This run uses the ASAP7 PDK with modified .lib files. The gates' delay, capacitance and power values were changed, so the results differ from those of the original ASAP7. The other PDK files (.lef, .gds, wire RC) are unchanged.

## config.mk

```make
export PLATFORM = asap7
export DESIGN_NAME = ex_ctrl
export DESIGN_NICKNAME = d
export VERILOG_FILES = /design/src/rtl/ex_ctrl_pkg.sv /design/src/rtl/ex_ctrl_hzd_detect.sv /design/src/rtl/ex_ctrl.sv
export SDC_FILE = /design/constraint.sdc
export NUM_CORES = 1
export LEC_CHECK = 0
export ABC_AREA = 1
export CAP_MARGIN = 20
export CORE_UTILIZATION = 48
export CORNER = WC
export CTS_CLUSTER_SIZE = 28
export DETAILED_ROUTE_END_ITERATION = 16
export DONT_BUFFER_PORTS = 1
export PLACE_DENSITY = 0.65
export SETUP_SLACK_MARGIN = 50.0
export SLEW_MARGIN = 30
export SYNTH_ARGS = -nofsm -noshare
export SYNTH_HDL_FRONTEND = slang
export SYNTH_SLANG_ARGS = --single-unit
export WC_NLDM_LIB_FILES = /design/modified/asap7sc7p5t_AO_RVT_SS_nldm_211120.lib /design/modified/asap7sc7p5t_INVBUF_RVT_SS_nldm_220122.lib /design/modified/asap7sc7p5t_OA_RVT_SS_nldm_211120.lib /design/modified/asap7sc7p5t_SIMPLE_RVT_SS_nldm_211120.lib /design/modified/asap7sc7p5t_SEQ_RVT_SS_nldm_220123.lib
```

## constraint.sdc

```tcl
# times in ps, capacitances in fF
create_clock -name clk -period 440 [get_ports clk]
set_input_delay 44 -clock clk [delete_from_list [all_inputs] [get_ports clk]]
set_output_delay 44 -clock clk [all_outputs]
set_load 0.5 [all_outputs]
```

## src/rtl/ex_ctrl_pkg.sv

```systemverilog
// Shared types for the execute-stage sequencing controller.
package ex_ctrl_pkg;

  typedef enum logic {
    RUN     = 1'b0,
    MC_WAIT = 1'b1
  } ex_ctrl_state_t;

  // Pipeline-register controls driven by ex_ctrl.
  typedef struct packed {
    logic if_stall;
    logic id_stall;
    logic ex_stall;
    logic if_flush;
    logic id_flush;
    logic mem_bubble;
  } ex_ctrl_out_t;

  localparam ex_ctrl_out_t CTL_IDLE = '0;

  // Freeze PC, IF/ID and ID/EX; keep EX/MEM fed with bubbles.
  function automatic ex_ctrl_out_t ctl_mc_hold();
    ex_ctrl_out_t c;
    c            = CTL_IDLE;
    c.if_stall   = 1'b1;
    c.id_stall   = 1'b1;
    c.ex_stall   = 1'b1;
    c.mem_bubble = 1'b1;
    return c;
  endfunction

  // Kill the two younger instructions in IF/ID and ID/EX.
  function automatic ex_ctrl_out_t ctl_branch();
    ex_ctrl_out_t c;
    c          = CTL_IDLE;
    c.if_flush = 1'b1;
    c.id_flush = 1'b1;
    return c;
  endfunction

  // Hold IF/ID for one cycle and send a bubble into EX.
  function automatic ex_ctrl_out_t ctl_load_use();
    ex_ctrl_out_t c;
    c          = CTL_IDLE;
    c.if_stall = 1'b1;
    c.id_stall = 1'b1;
    c.id_flush = 1'b1;
    return c;
  endfunction

endpackage

```

## src/rtl/ex_ctrl_hzd_detect.sv

```systemverilog
// Load-use comparator: flags an ID-stage read of a register that the load
// currently in EX has not yet produced. Purely combinational.
module hzd_detect #(
  parameter int REG_ADDR_W = 5
) (
  input  logic [REG_ADDR_W-1:0] rs1,
  input  logic [REG_ADDR_W-1:0] rs2,
  input  logic                  rs1_used,
  input  logic                  rs2_used,
  input  logic [REG_ADDR_W-1:0] rd,
  input  logic                  rf_en,
  input  logic                  is_load,
  output logic                  lu_hazard
);

  logic rs1_hit;
  logic rs2_hit;

  assign rs1_hit   = rs1_used && (rs1 == rd);
  assign rs2_hit   = rs2_used && (rs2 == rd);
  // x0 is hardwired, so a load targeting it never creates a dependency.
  assign lu_hazard = is_load && rf_en && (rd != '0) && (rs1_hit || rs2_hit);

endmodule

```

## src/rtl/ex_ctrl.sv

```systemverilog
// Execute-stage sequencing controller: stall/flush/bubble generation for
// load-use hazards, taken branches and multi-cycle EX operations.
// Multi-cycle support is built only when EX_CTRL_MC_EN is defined.
//
// Multi-cycle handshake: mc_start is a one-cycle request issued in the first
// cycle the op sits in EX. The unit answers with a one-cycle mc_done pulse;
// there is no backpressure in either direction. If no mc_done arrives by the
// last allowed wait cycle, mc_abort pulses once, telling the unit to drop the
// op, and the pipeline is released as though the op had completed.
module ex_ctrl
  import ex_ctrl_pkg::*;
#(
  parameter int REG_ADDR_W    = 5,
  parameter int MC_MAX_CYCLES = 64,
  parameter int CNT_W         = 32
) (
  input  logic                  clk,
  input  logic                  rst_n,
  input  logic [REG_ADDR_W-1:0] id_rs1,
  input  logic [REG_ADDR_W-1:0] id_rs2,
  input  logic                  id_rs1_used,
  input  logic                  id_rs2_used,
  input  logic [REG_ADDR_W-1:0] ex_rd,
  input  logic                  ex_rf_en,
  input  logic                  ex_is_load,
  input  logic                  ex_br_taken,
  input  logic                  ex_mc_op,
  input  logic                  mc_done,
  output logic                  mc_start,
  output logic                  mc_abort,
  output logic                  if_stall,
  output logic                  id_stall,
  output logic                  ex_stall,
  output logic                  if_flush,
  output logic                  id_flush,
  output logic                  mem_bubble,
  output logic [CNT_W-1:0]      stall_cnt
);

  logic             lu_hazard;
  ex_ctrl_out_t     ctl;
  ex_ctrl_out_t     ctl_g;
  logic             mc_start_c;
  logic             mc_abort_c;
  logic [CNT_W-1:0] stall_cnt_q;

  hzd_detect #(
    .REG_ADDR_W(REG_ADDR_W)
  ) u_hzd_detect (
    .rs1      (id_rs1),
    .rs2      (id_rs2),
    .rs1_used (id_rs1_used),
    .rs2_used (id_rs2_used),
    .rd       (ex_rd),
    .rf_en    (ex_rf_en),
    .is_load  (ex_is_load),
    .lu_hazard(lu_hazard)
  );

`ifdef EX_CTRL_MC_EN
  localparam int WAIT_W = $clog2(MC_MAX_CYCLES);

  ex_ctrl_state_t    state_q;
  ex_ctrl_state_t    state_d;
  logic [WAIT_W-1:0] wait_cnt_q;
  logic              timeout;

  assign timeout = (wait_cnt_q == WAIT_W'(MC_MAX_CYCLES - 1));

  // State register and wait counter; the counter idles at 0 in RUN so it
  // enters MC_WAIT cleared, and counts every MC_WAIT cycle.
  always_ff @(posedge clk) begin
    if (!rst_n) begin
      state_q    <= RUN;
      wait_cnt_q <= '0;
    end else begin
      state_q <= state_d;
      if (state_q == RUN) begin
        wait_cnt_q <= '0;
      end else begin
        wait_cnt_q <= wait_cnt_q + 1'b1;
      end
    end
  end

  // Next state and Mealy controls; RUN priority is mc op, branch, load-use.
  always_comb begin
    state_d    = state_q;
    ctl        = CTL_IDLE;
    mc_start_c = 1'b0;
    mc_abort_c = 1'b0;
    case (state_q)
      RUN: begin
        if (ex_mc_op) begin
          ctl        = ctl_mc_hold();
          mc_start_c = 1'b1;
          state_d    = MC_WAIT;
        end else if (ex_br_taken) begin
          ctl = ctl_branch();
        end else if (lu_hazard) begin
          ctl = ctl_load_use();
        end
      end
      MC_WAIT: begin
        // Done wins over a coincident timeout; both release the pipeline
        // in this cycle so EX/MEM captures whatever EX presents.
        if (mc_done) begin
          state_d = RUN;
        end else if (timeout) begin
          mc_abort_c = 1'b1;
          state_d    = RUN;
        end else begin
          ctl = ctl_mc_hold();
        end
      end
      default: begin
        state_d = RUN;
      end
    endcase
  end
`else
  logic mc_unused;

  assign mc_unused  = ex_mc_op ^ mc_done ^ (MC_MAX_CYCLES < 2);
  assign mc_start_c = 1'b0;
  assign mc_abort_c = 1'b0;

  // Permanently in RUN: only branch flushes and load-use stalls exist.
  always_comb begin
    ctl = CTL_IDLE;
    if (ex_br_taken) begin
      ctl = ctl_branch();
    end else if (lu_hazard) begin
      ctl = ctl_load_use();
    end
  end
`endif

  // All controls read as 0 while reset is held.
  assign ctl_g      = rst_n ? ctl : CTL_IDLE;
  assign if_stall   = ctl_g.if_stall;
  assign id_stall   = ctl_g.id_stall;
  assign ex_stall   = ctl_g.ex_stall;
  assign if_flush   = ctl_g.if_flush;
  assign id_flush   = ctl_g.id_flush;
  assign mem_bubble = ctl_g.mem_bubble;
  assign mc_start   = rst_n && mc_start_c;
  assign mc_abort   = rst_n && mc_abort_c;
  assign stall_cnt  = rst_n ? stall_cnt_q : '0;

  // Saturating count of front-end stall cycles; only reset clears it.
  always_ff @(posedge clk) begin
    if (!rst_n) begin
      stall_cnt_q <= '0;
    end else if (ctl_g.if_stall && (stall_cnt_q != '1)) begin
      stall_cnt_q <= stall_cnt_q + 1'b1;
    end
  end

endmodule

```

## asap7_excerpts/config.mk

```make
# Some lines of asap7/config.mk
# A value set with ?= is a default, which the design's own settings replace.
export DONT_USE_CELLS          = *x1p*_ASAP7* *xp*_ASAP7*
export DONT_USE_CELLS          += SDF* ICG*
export IO_PLACER_H             ?= M4
export IO_PLACER_V             ?= M5
export PLACE_DENSITY ?= 0.60
export MIN_ROUTING_LAYER       ?= M2
export MIN_CLK_ROUTING_LAYER   ?= M4
export MAX_ROUTING_LAYER       ?= M7
```

## asap7_excerpts/tech.lef

```lef
# Some lines of asap7/lef/asap7_tech_1x_201209.lef
LAYER M2
  TYPE ROUTING ;
  DIRECTION HORIZONTAL ;
  WIDTH 0.018 ;
  PITCH 0.045 0.036 ;
END M2
LAYER M3
  TYPE ROUTING ;
  DIRECTION VERTICAL ;
  PITCH 0.036 ;
  WIDTH 0.018 ;
END M3
LAYER M4
  TYPE ROUTING ;
  DIRECTION HORIZONTAL ;
  PITCH 0.048 ;
  WIDTH 0.024 ;
END M4
LAYER M5
  TYPE ROUTING ;
  DIRECTION VERTICAL ;
  PITCH 0.048 ;
  WIDTH 0.024 ;
END M5
LAYER M6
  TYPE ROUTING ;
  DIRECTION HORIZONTAL ;
  PITCH 0.064 ;
  WIDTH 0.032 ;
END M6
LAYER M7
  TYPE ROUTING ;
  DIRECTION VERTICAL ;
  PITCH 0.064 ;
  WIDTH 0.032 ;
  TYPE ROUTING ;
  DIRECTION VERTICAL ;
END M7
# Some lines of asap7/lef/asap7sc7p5t_28_R_1x_220121a.lef
SITE asap7sc7p5t
  CLASS CORE ;
  SIZE 0.054 BY 0.270 ;
END asap7sc7p5t
```

## asap7_excerpts/setRC.tcl

```tcl
# Some lines of asap7/setRC.tcl
# kohm/um and fF/um, for estimates until the routed wires are extracted.
set_layer_rc -layer M2 -resistance 4.62311E-02 -capacitance 1.84542E-01
set_layer_rc -layer M3 -resistance 3.63251E-02 -capacitance 1.53955E-01
set_layer_rc -layer M4 -resistance 2.03083E-02 -capacitance 1.89434E-01
set_layer_rc -layer M5 -resistance 1.93005E-02 -capacitance 1.71593E-01
set_layer_rc -layer M6 -resistance 1.18619E-02 -capacitance 1.76146E-01
set_layer_rc -layer M7 -resistance 1.25311E-02 -capacitance 1.47030E-01
set_wire_rc -signal -resistance 3.23151E-02 -capacitance 1.73323E-01
set_wire_rc -clock -resistance 5.13971E-02 -capacitance 1.44549E-01
```

## asap7_excerpts/modified/cells.lib

```liberty
/* modified .lib (not the original values) */
/* Excerpt of the modified library that the flow read. Cells: for some kinds of gate, the type with
   the most instances after synthesis of the first run. It also covers part of the worst setup path
   after synthesis of the first run. Some of that path's arcs have their delay table, with only the
   index points near the path's slews and loads. The other tables are samples, cut to their first
   index points. All files have the units and conditions of the first. Other cells, attributes and
   tables are omitted. */
/* /design/modified/asap7sc7p5t_AO_RVT_SS_nldm_211120.lib (modified) */
library (asap7sc7p5t_AO_RVT_SS_nldm_211120) {
  delay_model : table_lookup;
  capacitive_load_unit (1,ff);
  leakage_power_unit : "1pW";
  time_unit : "1ps";
  voltage_unit : "1V";
  input_threshold_pct_fall : 50;
  input_threshold_pct_rise : 50;
  nom_voltage : 0.63;
  output_threshold_pct_fall : 50;
  output_threshold_pct_rise : 50;
  slew_lower_threshold_pct_fall : 10;
  slew_lower_threshold_pct_rise : 10;
  slew_upper_threshold_pct_fall : 90;
  slew_upper_threshold_pct_rise : 90;
  lu_table_template (delay_template_7x7_x1) {
    variable_1 : input_net_transition;
    variable_2 : total_output_net_capacitance;
  }
  power_lut_template (power_template_7x7_x1) {
    variable_1 : input_transition_time;
    variable_2 : total_output_net_capacitance;
  }
  cell (AOI21x1_ASAP7_75t_R) {
    area : 0.11664;
    leakage_power () {
      value : 1645.98;
    }
    pin (Y) {
      direction : output;
      function : "(!A1 * !B) + (!A2 * !B)";
      timing () {
        related_pin : "A2";
        timing_sense : negative_unate;
        timing_type : combinational;
        cell_fall (delay_template_7x7_x1) {
          index_1 ("10, 20, 40, 80");
          index_2 ("0.36, 0.72, 1.44, 2.88");
          values ( \
            "7.78043, 8.99344, 11.3731, 16.0789", \
            "9.51507, 10.8833, 13.3442, 18.0646", \
            "12.1807, 13.7932, 16.6803, 21.9431", \
            "15.938, 18.0714, 21.7764, 28.0996" \
          );
        }
      }
      internal_power () {
        related_pin : "B";
        when : "(!A1 * !A2)";
        rise_power (power_template_7x7_x1) {
          index_1 ("5, 10, 20");
          index_2 ("0.36, 0.72");
          values ( \
            "0.319037, 0.322943", \
            "0.313538, 0.31561", \
            "0.307193, 0.309233" \
          );
        }
      }
    }
    pin (A1) {
      direction : input;
      capacitance : 0.9368;
    }
    pin (A2) {
      direction : input;
      capacitance : 0.80567;
    }
    pin (B) {
      direction : input;
      capacitance : 0.970378;
    }
  }
}
/* /design/modified/asap7sc7p5t_INVBUF_RVT_SS_nldm_220122.lib (modified) */
library (asap7sc7p5t_INVBUF_RVT_SS_nldm_211120) {
  lu_table_template (delay_template_7x7_x1) {
    variable_1 : input_net_transition;
    variable_2 : total_output_net_capacitance;
  }
  cell (BUFx2_ASAP7_75t_R) {
    area : 0.0729;
    leakage_power () {
      value : 1735.03;
    }
    pin (Y) {
      direction : output;
      function : "A";
    }
    pin (A) {
      direction : input;
      capacitance : 0.59767;
    }
  }
  cell (BUFx4f_ASAP7_75t_R) {
    area : 0.11664;
    pin (Y) {
      direction : output;
      function : "A";
      timing () {
        related_pin : "A";
        timing_sense : positive_unate;
        timing_type : combinational;
        cell_rise (delay_template_7x7_x1) {
          index_1 ("20, 40, 80, 160");
          index_2 ("5.76, 11.52");
          values ( \
            "28.2211, 36.1748", \
            "33.7691, 41.7144", \
            "41.8289, 49.894", \
            "53.2311, 61.4394" \
          );
        }
      }
    }
    pin (A) {
      direction : input;
      capacitance : 1.11936;
    }
  }
  cell (INVx1_ASAP7_75t_R) {
    area : 0.04374;
    leakage_power () {
      value : 622.299;
    }
    pin (Y) {
      direction : output;
      function : "!A";
      timing () {
        related_pin : "A";
        timing_sense : negative_unate;
        timing_type : combinational;
        cell_rise (delay_template_7x7_x1) {
          index_1 ("5, 10");
          index_2 ("0.72, 1.44, 2.88");
          values ( \
            "5.56418, 8.18905, 13.3721", \
            "6.55508, 9.19806, 14.387" \
          );
        }
      }
    }
    pin (A) {
      direction : input;
      capacitance : 0.700307;
    }
  }
}
/* /design/modified/asap7sc7p5t_OA_RVT_SS_nldm_211120.lib (modified) */
library (asap7sc7p5t_OA_RVT_SS_nldm_211120) {
  lu_table_template (delay_template_7x7_x1) {
    variable_1 : input_net_transition;
    variable_2 : total_output_net_capacitance;
  }
  cell (OAI21x1_ASAP7_75t_R) {
    area : 0.11664;
    leakage_power () {
      value : 3112.01;
    }
    pin (Y) {
      direction : output;
      function : "(!A1 * !A2) + (!B)";
      timing () {
        related_pin : "A1";
        timing_sense : negative_unate;
        timing_type : combinational;
        cell_rise (delay_template_7x7_x1) {
          index_1 ("5, 10, 20");
          index_2 ("0.72, 1.44, 2.88");
          values ( \
            "13.9031, 18.2052, 26.6773", \
            "15.2011, 19.4827, 28.0157", \
            "17.9845, 22.277, 30.8256" \
          );
        }
      }
    }
    pin (A1) {
      direction : input;
      capacitance : 1.25445;
    }
    pin (A2) {
      direction : input;
      capacitance : 1.06673;
    }
    pin (B) {
      direction : input;
      capacitance : 1.42442;
    }
  }
}
/* /design/modified/asap7sc7p5t_SIMPLE_RVT_SS_nldm_211120.lib (modified) */
library (asap7sc7p5t_SIMPLE_RVT_SS_nldm_211120) {
  lu_table_template (delay_template_7x7_x1) {
    variable_1 : input_net_transition;
    variable_2 : total_output_net_capacitance;
  }
  power_lut_template (power_template_7x7_x1) {
    variable_1 : input_transition_time;
    variable_2 : total_output_net_capacitance;
  }
  cell (AND3x1_ASAP7_75t_R) {
    area : 0.08748;
    leakage_power () {
      value : 2005.37;
    }
    pin (Y) {
      direction : output;
      function : "(A * B * C)";
      timing () {
        related_pin : "A";
        timing_sense : positive_unate;
        timing_type : combinational;
        cell_rise (delay_template_7x7_x1) {
          index_1 ("5, 10, 20");
          index_2 ("0.72, 1.44, 2.88");
          values ( \
            "26.8613, 31.7477, 40.225", \
            "27.8752, 32.7329, 41.2344", \
            "30.1994, 35.0713, 43.5669" \
          );
        }
      }
    }
    pin (A) {
      direction : input;
      capacitance : 0.504775;
    }
    pin (B) {
      direction : input;
      capacitance : 0.470242;
    }
    pin (C) {
      direction : input;
      capacitance : 0.469516;
    }
  }
  cell (NAND2x1_ASAP7_75t_R) {
    area : 0.08748;
    leakage_power () {
      value : 1642.04;
    }
    pin (Y) {
      direction : output;
      function : "(!A) + (!B)";
    }
    pin (A) {
      direction : input;
      capacitance : 0.961895;
    }
    pin (B) {
      direction : input;
      capacitance : 0.961422;
    }
  }
  cell (NAND2x2_ASAP7_75t_R) {
    area : 0.1458;
    pin (Y) {
      direction : output;
      function : "(!A) + (!B)";
      timing () {
        related_pin : "A";
        timing_sense : negative_unate;
        timing_type : combinational;
        cell_rise (delay_template_7x7_x1) {
          index_1 ("10, 20, 40");
          index_2 ("1.44, 2.88, 5.76, 11.52");
          values ( \
            "13.5917, 17.5568, 25.2838, 40.4909", \
            "16.5289, 20.4536, 28.1565, 43.4986", \
            "22.0668, 26.5921, 34.4698, 49.7323" \
          );
        }
      }
    }
    pin (A) {
      direction : input;
      capacitance : 1.86287;
    }
    pin (B) {
      direction : input;
      capacitance : 1.98739;
    }
  }
  cell (NOR2x1_ASAP7_75t_R) {
    area : 0.08748;
    leakage_power () {
      value : 1568.93;
    }
    pin (Y) {
      direction : output;
      function : "(!A * !B)";
      timing () {
        related_pin : "A";
        timing_sense : negative_unate;
        timing_type : combinational;
        cell_rise (delay_template_7x7_x1) {
          index_1 ("5, 10, 20, 40");
          index_2 ("0.72, 1.44");
          values ( \
            "8.64571, 11.5288", \
            "9.65762, 12.5621", \
            "11.4094, 14.3355", \
            "13.8233, 17.3033" \
          );
        }
        cell_fall (delay_template_7x7_x1) {
          index_1 ("20, 40, 80");
          index_2 ("0.72, 1.44, 2.88, 5.76");
          values ( \
            "10.7916, 13.0932, 17.5172, 26.259", \
            "14.6684, 17.5738, 22.2953, 30.9161", \
            "20.201, 24.106, 30.5017, 40.6237" \
          );
        }
      }
      internal_power () {
        related_pin : "B";
        rise_power (power_template_7x7_x1) {
          index_1 ("5, 10");
          index_2 ("0.72, 1.44");
          values ( \
            "0.230991, 0.234353", \
            "0.224798, 0.228831" \
          );
        }
      }
    }
    pin (A) {
      direction : input;
      capacitance : 0.883793;
    }
    pin (B) {
      direction : input;
      capacitance : 0.898315;
    }
  }
  cell (NOR3x2_ASAP7_75t_R) {
    area : 0.2916;
    pin (Y) {
      direction : output;
      function : "(!A * !B * !C)";
      timing () {
        related_pin : "A";
        timing_sense : negative_unate;
        timing_type : combinational;
        cell_rise (delay_template_7x7_x1) {
          index_1 ("10, 20");
          index_2 ("5.76, 11.52");
          values ( \
            "18.3033, 29.8232", \
            "20.0065, 31.6153" \
          );
        }
      }
    }
    pin (A) {
      direction : input;
      capacitance : 2.35323;
    }
    pin (B) {
      direction : input;
      capacitance : 2.29058;
    }
    pin (C) {
      direction : input;
      capacitance : 2.1058;
    }
  }
  cell (OR4x1_ASAP7_75t_R) {
    area : 0.10206;
    leakage_power () {
      value : 1249.87;
    }
    pin (Y) {
      direction : output;
      function : "(A) + (B) + (C) + (D)";
      timing () {
        related_pin : "A";
        timing_sense : positive_unate;
        timing_type : combinational;
        cell_rise (delay_template_7x7_x1) {
          index_1 ("5, 10, 20");
          index_2 ("0.72, 1.44, 2.88");
          values ( \
            "10.8266, 13.5672, 18.8177", \
            "11.8791, 14.6202, 19.8993", \
            "13.8648, 16.6117, 21.8297" \
          );
        }
      }
    }
    pin (A) {
      direction : input;
      capacitance : 0.692485;
    }
    pin (B) {
      direction : input;
      capacitance : 0.63735;
    }
    pin (C) {
      direction : input;
      capacitance : 0.632316;
    }
    pin (D) {
      direction : input;
      capacitance : 0.656183;
    }
  }
  cell (TIELOx1_ASAP7_75t_R) {
    area : 0.04374;
    leakage_power () {
      value : 1.96633;
    }
    pin (L) {
      direction : output;
      function : "0";
    }
  }
  cell (XOR2x2_ASAP7_75t_R) {
    area : 0.16038;
    leakage_power () {
      value : 3719.43;
    }
    pin (Y) {
      direction : output;
      function : "(A * !B) + (!A * B)";
      timing () {
        related_pin : "A";
        timing_sense : positive_unate;
        timing_type : combinational;
        when : "!B";
        cell_rise (delay_template_7x7_x1) {
          index_1 ("5, 10, 20");
          index_2 ("1.44, 2.88, 5.76");
          values ( \
            "22.3537, 26.4854, 33.6043", \
            "23.3393, 27.4622, 34.5761", \
            "25.0373, 29.16, 36.2625" \
          );
        }
      }
    }
    pin (A) {
      direction : input;
      capacitance : 0.686277;
    }
    pin (B) {
      direction : input;
      capacitance : 0.729936;
    }
  }
}
/* /design/modified/asap7sc7p5t_SEQ_RVT_SS_nldm_220123.lib (modified) */
library (asap7sc7p5t_SEQ_RVT_SS_nldm_220123) {
  lu_table_template (delay_template_7x7) {
    variable_1 : input_net_transition;
    variable_2 : total_output_net_capacitance;
  }
  power_lut_template (passive_power_template_7x1) {
    variable_1 : input_transition_time;
  }
  cell (DFFHQNx1_ASAP7_75t_R) {
    area : 0.2916;
    leakage_power () {
      value : 3588.99;
    }
    pin (QN) {
      direction : output;
      function : "IQN";
      timing () {
        related_pin : "CLK";
        timing_sense : non_unate;
        timing_type : rising_edge;
        cell_rise (delay_template_7x7) {
          index_1 ("5, 10");
          index_2 ("2.88, 5.76");
          values ( \
            "65.0042, 80.4153", \
            "66.3238, 81.7323" \
          );
        }
      }
    }
    pin (CLK) {
      direction : input;
      capacitance : 0.415373;
      internal_power () {
        when : "(!D * !QN)";
        fall_power (passive_power_template_7x1) {
          index_1 ("5, 10");
          values ( \
            "0.613771, 0.610911" \
          );
        }
      }
    }
    pin (D) {
      direction : input;
      capacitance : 0.487995;
    }
    ff (IQN,IQNN) {
      clocked_on : "CLK";
      next_state : "!D";
    }
  }
}
```

The following results are with the modified .lib, not the original.
== The excerpt's cells in the synthesized netlist of the first run ==
{| class="wikitable"
|+ Instances and area
! cell type !! number !! area (µm²)
|-
| NOR2x1 || 121 || 10.585
|-
| INVx1 || 76 || 3.324
|-
| AOI21x1 || 50 || 5.832
|-
| DFFHQNx1 || 32 || 9.331
|-
| NAND2x1 || 29 || 2.537
|-
| XOR2x2 || 13 || 2.085
|-
| BUFx2 || 11 || 0.802
|-
| AND3x1 || 7 || 0.612
|-
| OR4x1 || 4 || 0.408
|-
| NAND2x2 || 2 || 0.292
|-
| NOR3x2 || 1 || 0.292
|-
| BUFx4f || 1 || 0.117
|-
| OAI21x1 || 1 || 0.117
|-
| TIELOx1 || 1 || 0.044
|-
| other types (11) || 32 || 4.301
|-
| all cells || 381 || 40.678
|}

== Slew, load and delay along the worst setup path after synthesis of the first run ==
OpenSTA, ideal clock, no wires.

* Path type: register to register
* Launch clock arrival: 0.0 ps

{| class="wikitable"
|+ Arc by arc
! cell type !! arc !! transitions !! input slew (ps) !! fanout !! load (fF) !! arc delay (ps)
|-
| DFFHQNx1 || CLK -> QN || rise -> rise || 0.0 || 5 || 4.24 || 71.0
|-
| NOR2x1 || A -> Y || rise -> fall || 56.2 || 2 || 2.74 || 25.1
|-
| NAND2x2 || A -> Y || fall -> rise || 26.9 || 3 || 2.72 || 22.1
|-
| NOR2x1 || A -> Y || rise -> fall || 26.5 || 3 || 3.19 || 20.0
|-
| NAND2x2 || A -> Y || fall -> rise || 25.4 || 7 || 6.64 || 32.2
|-
| NOR2x2 || A -> Y || rise -> fall || 48.1 || 2 || 3.05 || 19.1
|-
| NOR3x2 || A -> Y || fall -> rise || 19.1 || 10 || 10.43 || 29.3
|-
| BUFx4f || A -> Y || rise -> rise || 53.2 || 10 || 8.80 || 40.6
|-
| AOI21x1 || A2 -> Y || rise -> fall || 31.3 || 1 || 0.88 || 13.1
|-
| NOR2x1 || A -> Y || fall -> rise || 16.0 || 1 || 0.49 || 9.8
|}

* Arrival: 282.3 ps
* Required time: 420.2 ps
* Path slack: 137.9 ps

The following results are with the modified .lib, not the original.
==> results of run 1 <==
==> worst reg2reg max path, stage by stage (launching register included) <==
cell      delay, ps
DFFHQNx1         85
NOR2x1           26
NAND2x2          25
NOR2x1           22
NAND2x2          36
NOR2x2           23
NOR3x2           37
BUFx10           59
NAND2x1          22
AOI21x1          12
==> report_power, final <==
part,total [mW],switching (mW),leakage (nW),internal [mW]
Clock,0.0443,0.0231,9.11,0.0212
Sequential,0.0922,0.000227,91.3,0.0919
Combinational,0.0152,0.00734,398,0.00749
Total,0.152,0.0307,499,0.121
==> area by class of cell <==
type                    instances  area (um2)  share of cell area (%)
flip-flops and latches         32       9.331                   22.05
well taps                      66       1.925                   4.549
clock buffers                   8      0.6853                   1.620
multi-input cells             255       26.39                   62.37
tie cells                       4      0.1750                  0.4135
repair buffers                  4      0.4666                   1.103
inverters                      76       3.339                   7.891
==> cells by family after synthesis <==
logic type      Yosys count
flops                    32
xor+xnor                 17
other cells               1
buf+inv                  93
simple gates            186
compound gates           52
==> cell usage in the layout, fill, tap and decap left out <==
cell / synthesis / routed
OR2x2: 1 / 1
BUFx2: 11 / 9
TIELOx1: 1 / 4
AND3x1: 7 / 7
AO21x1: 1 / 1
NOR2x1: 121 / 121
AND2x2: 5 / 5
NOR3x1: 12 / 12
DFFHQNx1: 32 / 32
INVx2: 0 / 1
OR3x1: 1 / 1
NOR3x2: 1 / 1
BUFx5: 0 / 1
NAND2x2: 2 / 2
INVx1: 76 / 75
BUFx8: 0 / 1
NAND2x1: 29 / 29
NOR2x2: 1 / 1
XNOR2x2: 4 / 4
OR4x1: 4 / 4
BUFx10: 0 / 1
OR5x1: 1 / 1
OAI21x1: 1 / 1
AND4x1: 1 / 1
AOI21x1: 50 / 50
XOR2x2: 13 / 13
==> metal layers <==
| layer | vias to the layer above | global-route usage, % | part of all wire (%) |
|---|---|---|---|
| M2 | 1341 | 13.30 | 39 |
| M7 | - | 0 | 0 |
| M3 | 106 | 13.44 | 48 |
| M6 | 0 | 0 | 0 |
| M5 | 0 | 2.326 | 6.2 |
| M4 | 45 | 2.630 | 6.9 |
| M1 | 1124 | - | - |
==> worst min-delay path by stage <==
stage | to | slack [ps] | cells past startpoint | from
finish | stall_cnt_q[31] | 16 | 2 | rst_n
global route | stall_cnt_q[31] | 18 | 2 | rst_n
CTS | stall_cnt_q[31] | 16 | 2 | rst_n
detailed placement | stall_cnt_q[31] | 70 | 3 | stall_cnt_q[31]
global placement | stall_cnt_q[31] | 69 | 3 | stall_cnt_q[31]
floorplan | stall_cnt_q[31] | 66 | 3 | stall_cnt_q[31]
==> cells in the mapped netlist (2+ instances only) <==
| cell type | instances |
|---|---|
| AND2x2 | 5 |
| AND3x1 | 7 |
| AOI21x1 | 50 |
| BUFx2 | 11 |
| BUFx6f | 4 |
| DFFHQNx1 | 32 |
| INVx1 | 76 |
| NAND2x1 | 29 |
| NAND2x2 | 2 |
| NOR2x1 | 121 |
| NOR3x1 | 12 |
| OR4x1 | 4 |
| XNOR2x2 | 4 |
| XOR2x2 | 13 |
==> metrics.md, run 1 <==
| Metric | Value |
|---|---|
| Clock Pin Slew Worst Setup and Hold Paths | `~38 ps` |
| Status | `finished clean` |
| DRT iter0 DRCs | `39` |
| I/O Pins | `64` |
| Non-filler cells, final | `approximately 450` |
| Worst setup startpoint | `stall_cnt_q[1]` |
| Final Wtd Congestion | `roughly 0.53` |
| CP arrival | `between 400 and 500 ps` |
| FILL cells | `a little under 500` |
| # nets final | `about 400` |
| Post-CTS Resized | `0` |
| Top cell type's share of synthesized area | `26.02%` |
| M3 WL | `between 300 and 400 um` |
| Register area share after synthesis | `a little under a quarter` |
| Compound-Gate Fraction of Synth Area | `14.84%` |
| Hold crit path type | `in2reg` |
| Adder-cell share of the synthesized area | `0%` |
| Initial Utilization | `around 50%` |
| Port Buffers | `0` |
| Xor/xnor share of the synthesized area | `around 6.7%` |
| Area after DPL | `41.63 um2` |
| # diodes | `0` |
| Setup violators final | `0` |
| Total number of yosys warnings | `1` |
| Post-CTS Setup Bufs | `0` |
| FF-to-FF setup slack | `about 80 ps` |
| CTS max path bufs | `2` |
| Post-synthesis average cell area | `around 0.11 um2` |
| CTS root buf | `BUFx2` |
| Worst Clk Skew | `approximately 6.8 ps` |
| Dpl ws | `~80 ps` |
| Largest family of logic cells by synthesized area | `simple AND/OR/NAND/NOR gates` |
| Async set-reset flop share out of synthesis | `0%` |
| Cells taking the most area after synthesis | `NOR2x1, DFFHQNx1, AOI21x1, INVx1, NAND2x1` |
| Setup TNS Final | `0 ps` |
| Maxcap violations | `0` |
| Post-synth top area cell | `NOR2x1` |
| Post-synthesis simple-gate area fraction | `43.33%` |
| Top flop regs | `stall_cnt_q x32` |
| Pwr dens | `3588 mW/mm2` |
| Critical Path End Type | `register` |
| Fin crit period | `between 300 and 400 ps` |
| Largest net degree at the start of global routing | `34` |
| Slew @ Worst Pin | `approximately 140 ps` |
| First-pass GRT wire length | `~1100 um` |
| GRT overflow | `0` |
| GRT Total Usage | `6.522%` |
| H-Tree Depth | `2` |
| Setup crit end | `stall_cnt_q[19]` |
| Worst vdd ir | `between 0.001 and 0.0015 V` |
| Routed wire length | `about 650 um` |
| M2 Wirelength | `about 260 um` |
| R2r startpoint | `stall_cnt_q[1]` |
| Worst path max stage delay | `85 ps` |
| Distinct cells, synth | `25` |
| Antenna viol nets, final | `0` |
| Cts bufs inserted | `5` |
| Nature of the critical path startpoint | `register` |
| Cells after Synth | `roughly 380` |
| Slowest CP cell | `DFFHQNx1` |
| Vias in the first global route | `between 2,000 and 3,000` |
| CP required | `between 400 and 500 ps` |
| Core Area | `between 80 and 90 um2` |
| Worst path top cell family by delay | `simple AND/OR/NAND/NOR gates` |
| Leak Pwr | `about 500 nW` |
| Area Overhead vs Synth | `4.015%` |
| Top reg by flops | `stall_cnt_q` |
| Final period util | `roughly 80%` |
| Final WS setup | `78.87 ps` |
| Die area | `125.6 um2` |
| Main synth FF type | `DFFHQNx1` |
| Reg2reg end | `stall_cnt_q[19]` |
| Share of layout cells above drive strength 1 | `between 10% and 20%` |
| Clock Latency Late Sink | `roughly 65 ps` |
| Relative slew slack | `56.10%` |
| M4 wire len | `45 um` |
| Vias/cell | `~5.9` |
| CP cell instances | `NOR2x1, NAND2x2, NOR2x1, NAND2x2, NOR2x2, NOR3x2, BUFx10, NAND2x1, AOI21x1` |
| Seq cells post-synth | `32` |
| Total Power | `0.1518 mW` |
| Final Cell Area | `~42 um2` |
| Wirelength per Cell | `1.458 um` |
| # DRC | `0` |
| Hold Buf Count CTS | `0` |
| Synth Cell Area | `around 40 um2` |
| Worst reg2reg path depth | `9` |
| Number of flip-flops in the largest register | `32` |
| Util after Layout | `52.04%` |
| Clk sink count | `32` |
| Vias after detailed routing | `between 2,000 and 3,000` |
| Peak Freq | `approximately 2800 MHz` |
| TritonCTS clock tree | `built` |
| Die Wd | `between 10 and 15 um` |
| Die Span Y | `around 11 um` |
| RSZ-0062 raised after global routing | `no` |
| Post-Place Cells | `about 440` |
| CP Buf/Inv Count | `1` |
| Critical Setup Path Class | `reg2reg` |
| Crit-path max FO | `33` |
| Row count | `33` |
| Pre-antenna DRT Iters | `2` |
| Max Slew Vio Count | `0` |
| Final HPWL DP | `between 500 and 600 um` |
| CP Depth | `9` |
| Hold WS | `around 16 ps` |
| Final Hold Viols | `0` |
(Power assumes the default switching activity.)
==> run 2, diff against run 1 <==
--- a/config.mk
+++ b/config.mk
@@ -12,7 +12,7 @@
 export CTS_CLUSTER_SIZE = 28
 export DETAILED_ROUTE_END_ITERATION = 16
 export DONT_BUFFER_PORTS = 1
-export PLACE_DENSITY = 0.65
+export PLACE_DENSITY = 0.68
 export SETUP_SLACK_MARGIN = 50.0
 export SLEW_MARGIN = 30
 export SYNTH_ARGS = -nofsm -noshare
==> constraint.sdc (replaced) <==
# times in ps, capacitances in fF
create_clock -name clk -period 310 [get_ports clk]
set_input_delay 31 -clock clk [delete_from_list [all_inputs] [get_ports clk]]
set_output_delay 31 -clock clk [all_outputs]
set_load 0.5 [all_outputs]
The following results are with the modified .lib, not the original.
==> run 2 against run 1 <==
Via count is 8.4% higher. Die area unchanged. Non-clock buffer count is 52 higher. Flip-flop and latch count did not move. Combinational power rose by 50%. Count of clock-buffer cells in the layout unchanged. Clock skew up 1.6 ps. Sequential share of layout area decreased by 2.8 points. Critical path depth did not move. Hold slack worse by 15 ps.
==> metrics.md, run 2 (synthesis results as in run 1) <==
| Metric | Value |
|---|---|
| R2r startpoint | `stall_cnt_q[1] (unchanged)` |
| Peak Freq | `3651 MHz (was 2769 MHz)` |
| # diodes | `0 (unchanged)` |
| Critical Setup Path Class | `reg2reg (unchanged)` |
| Cts bufs inserted | `5 (unchanged)` |
| Initial Utilization | `50.03% (unchanged)` |
| First-pass GRT wire length | `1232 um (was 1075 um)` |
| M3 WL | `349 um (was 309 um)` |
| Status | `finished clean (unchanged)` |
| Setup TNS Final | `0 ps (unchanged)` |
| Core Area | `81.31 um2 (unchanged)` |
| Clk sink count | `32 (unchanged)` |
| Hold Path Origin | `rst_n (unchanged)` |
| Max Slew Vio Count | `0 (unchanged)` |
| CTS max path bufs | `2 (unchanged)` |
| Worst Clk Skew | `8.419 ps (was 6.807 ps)` |
| TritonCTS clock tree | `built (unchanged)` |
| CP required | `359 ps (was 488 ps)` |
| Slew @ Worst Pin | `127.0 ps (was 140.5 ps)` |
| M2 Wirelength | `273 um (was 255 um)` |
| Leak Pwr | `652.2 nW (was 498.7 nW)` |
| Die area | `125.6 um2 (unchanged)` |
| GRT Total Usage | `7.441% (was 6.522%)` |
| Top reg by flops | `stall_cnt_q (unchanged)` |
| Crit-path max FO | `6 (was 33)` |
| Hold path cells | `2 (unchanged)` |
| # DRC | `0 (unchanged)` |
| CP arrival | `323 ps (was 409 ps)` |
| FILL cells | `482 (was 493)` |
| Pwr dens | `4659 mW/mm2 (was 3588 mW/mm2)` |
| Largest net degree at the start of global routing | `28 (was 34)` |
| Port Buffers | `0 (unchanged)` |
| FF-to-FF setup slack | `36 ps (was 79 ps)` |
| Maxcap violations | `0 (unchanged)` |
| Area Overhead vs Synth | `19.39% (was 4.015%)` |
| Die Wd | `11.21 um (unchanged)` |
| Die Span Y | `11.21 um (unchanged)` |
| Pre-antenna DRT Iters | `2 (unchanged)` |
| Fin crit period | `273.9 ps (was 361.1 ps)` |
| Final Hold Viols | `0 (unchanged)` |
| RSZ-0062 raised after global routing | `yes (was no)` |
| Area after DPL | `44.40 um2 (was 41.63 um2)` |
| GRT overflow | `0 (unchanged)` |
| Clock Pin Slew Worst Setup and Hold Paths | `39 ps (was 38 ps)` |
| Min-Delay Endpoint | `stall_cnt_q[31] (unchanged)` |
| Setup violators final | `0 (unchanged)` |
| Commonest non-fill, non-tap cells in the layout | `NOR2x1, INVx1, AOI21x1 (unchanged)` |
| I/O Pins | `64 (unchanged)` |
| DRT iter0 DRCs | `31 (was 39)` |
| H-Tree Depth | `2 (unchanged)` |
| Leading cell type in the layout, fill and taps excluded | `NOR2x1 (unchanged)` |
| Reg2reg end | `stall_cnt_q[11] (was stall_cnt_q[19])` |
| Clock Latency Late Sink | `65 ps (about the same)` |
| Final HPWL DP | `544.1 um (was 513.9 um)` |
| Antenna viol nets, final | `0 (unchanged)` |
| Hold crit path type | `in2reg (unchanged)` |
| Vias after detailed routing | `2,836 (was 2,616)` |
| Number of flip-flops in the largest register | `32 (unchanged)` |
| Top flop regs | `stall_cnt_q x32 (unchanged)` |
| Final Wtd Congestion | `0.5268 (was 0.5285)` |
| Final period util | `88.34% (was 82.08%)` |
| Hold Buf Count CTS | `0 (unchanged)` |
| Routed wire length | `726 um (was 649 um)` |
| Final Cell Area | `48.57 um2 (was 42.31 um2)` |
| Critical Path End Type | `register (unchanged)` |
| Worst vdd ir | `0.002192 V (was 0.001268 V)` |
| Worst reg2reg path depth | `9 (unchanged)` |
| Nature of the critical path startpoint | `register (unchanged)` |
| Vias in the first global route | `2,885 (was 2,599)` |
| # nets final | `455 (was 402)` |
| Util after Layout | `59.73% (was 52.04%)` |
| Vias/cell | `5.695 (was 5.879)` |
| M4 wire len | `66 um (was 45 um)` |
| Relative slew slack | `60.32% (was 56.10%)` |
| Wirelength per Cell | `1.458 um (about the same)` |
| Row count | `33 (unchanged)` |
| Share of layout cells above drive strength 1 | `25.93% (was 10.55%)` |
| CTS root buf | `BUFx2 (unchanged)` |
## run 2: changes by cell type in the layout (fill, tap and decap cells not counted), sizes merged
| cell | change |
|---|---|
| NOR3 | +1 |
| BUF | +52 |
## run 2: worst max-delay path: stages, from the launching register on
cell and delay [ps]:
DFFHQNx1 67, NOR2x1 20, NAND2x2 22, NOR2x2 14, NAND2x2 22, NOR2x2 20
NOR3x2 30, BUFx6f 36, NAND2x2 11, AOI21x1 11
## run 2: through the flow
stage	hold WS (ps)	worst slack, ps	total power [mW]	std cells
global placement	69.88	13.36	0.1582	468
global route	2.836	22.58	0.2316	498
floorplan	60.20	14.61	0.1581	384
finish	1.162	36.14	0.2263	498
detailed placement	70.43	8.920	0.1584	468
CTS	1.633	36.76	0.2274	494
## run 2: worst max path at each step
stage,to,from,slack (ps)
3_5_place_dp,stall_cnt_q[7],stall_cnt_q[6],9
2_1_floorplan,stall_cnt_q[11],stall_cnt_q[1],15
4_1_cts,stall_cnt_q[24],stall_cnt_q[0],37
5_1_grt,stall_cnt_q[12],stall_cnt_q[1],23
6_report,stall_cnt_q[11],stall_cnt_q[1],36
3_3_place_gp,stall_cnt_q[7],stall_cnt_q[5],13
## run 2: layout make-up
class | instances | area, um2 | share of cell area (%)
Tap cell | 66 | 1.925 | 3.963
Inverter | 76 | 3.397 | 6.995
Timing Repair Buffer | 56 | 5.205 | 10.72
Sequential cell | 32 | 9.331 | 19.21
Multi-Input combinational cell | 256 | 27.70 | 57.04
Clock buffer | 8 | 0.8311 | 1.711
Tie cell | 4 | 0.1750 | 0.3603
## run 2: layer usage
metal | vias up | global-route usage, % | part of all wire, %
M1 | 1229 | - | -
M2 | 1436 | 15.68 | 38
M3 | 127 | 15.31 | 48
M4 | 44 | 2.922 | 9.1
M5 | 0 | 2.192 | 5.1
M6 | 0 | 0 | 0
M7 | - | 0 | 0
## run 2: what timing repair did
item                                    CTS  global route
gates cloned                              6             0
endpoints found under the setup margin   31            29
setup buffers                            12             4
gates resized for setup                  27            14
pin swaps                                14            12
## run 2: power breakdown
group	switching (mW)	internal, mW	total (mW)	leakage [nW]
sequential	0.000121	0.130	0.131	91.3
clock	0.0332	0.0396	0.0728	12.6
combinational	0.0111	0.0112	0.0228	548
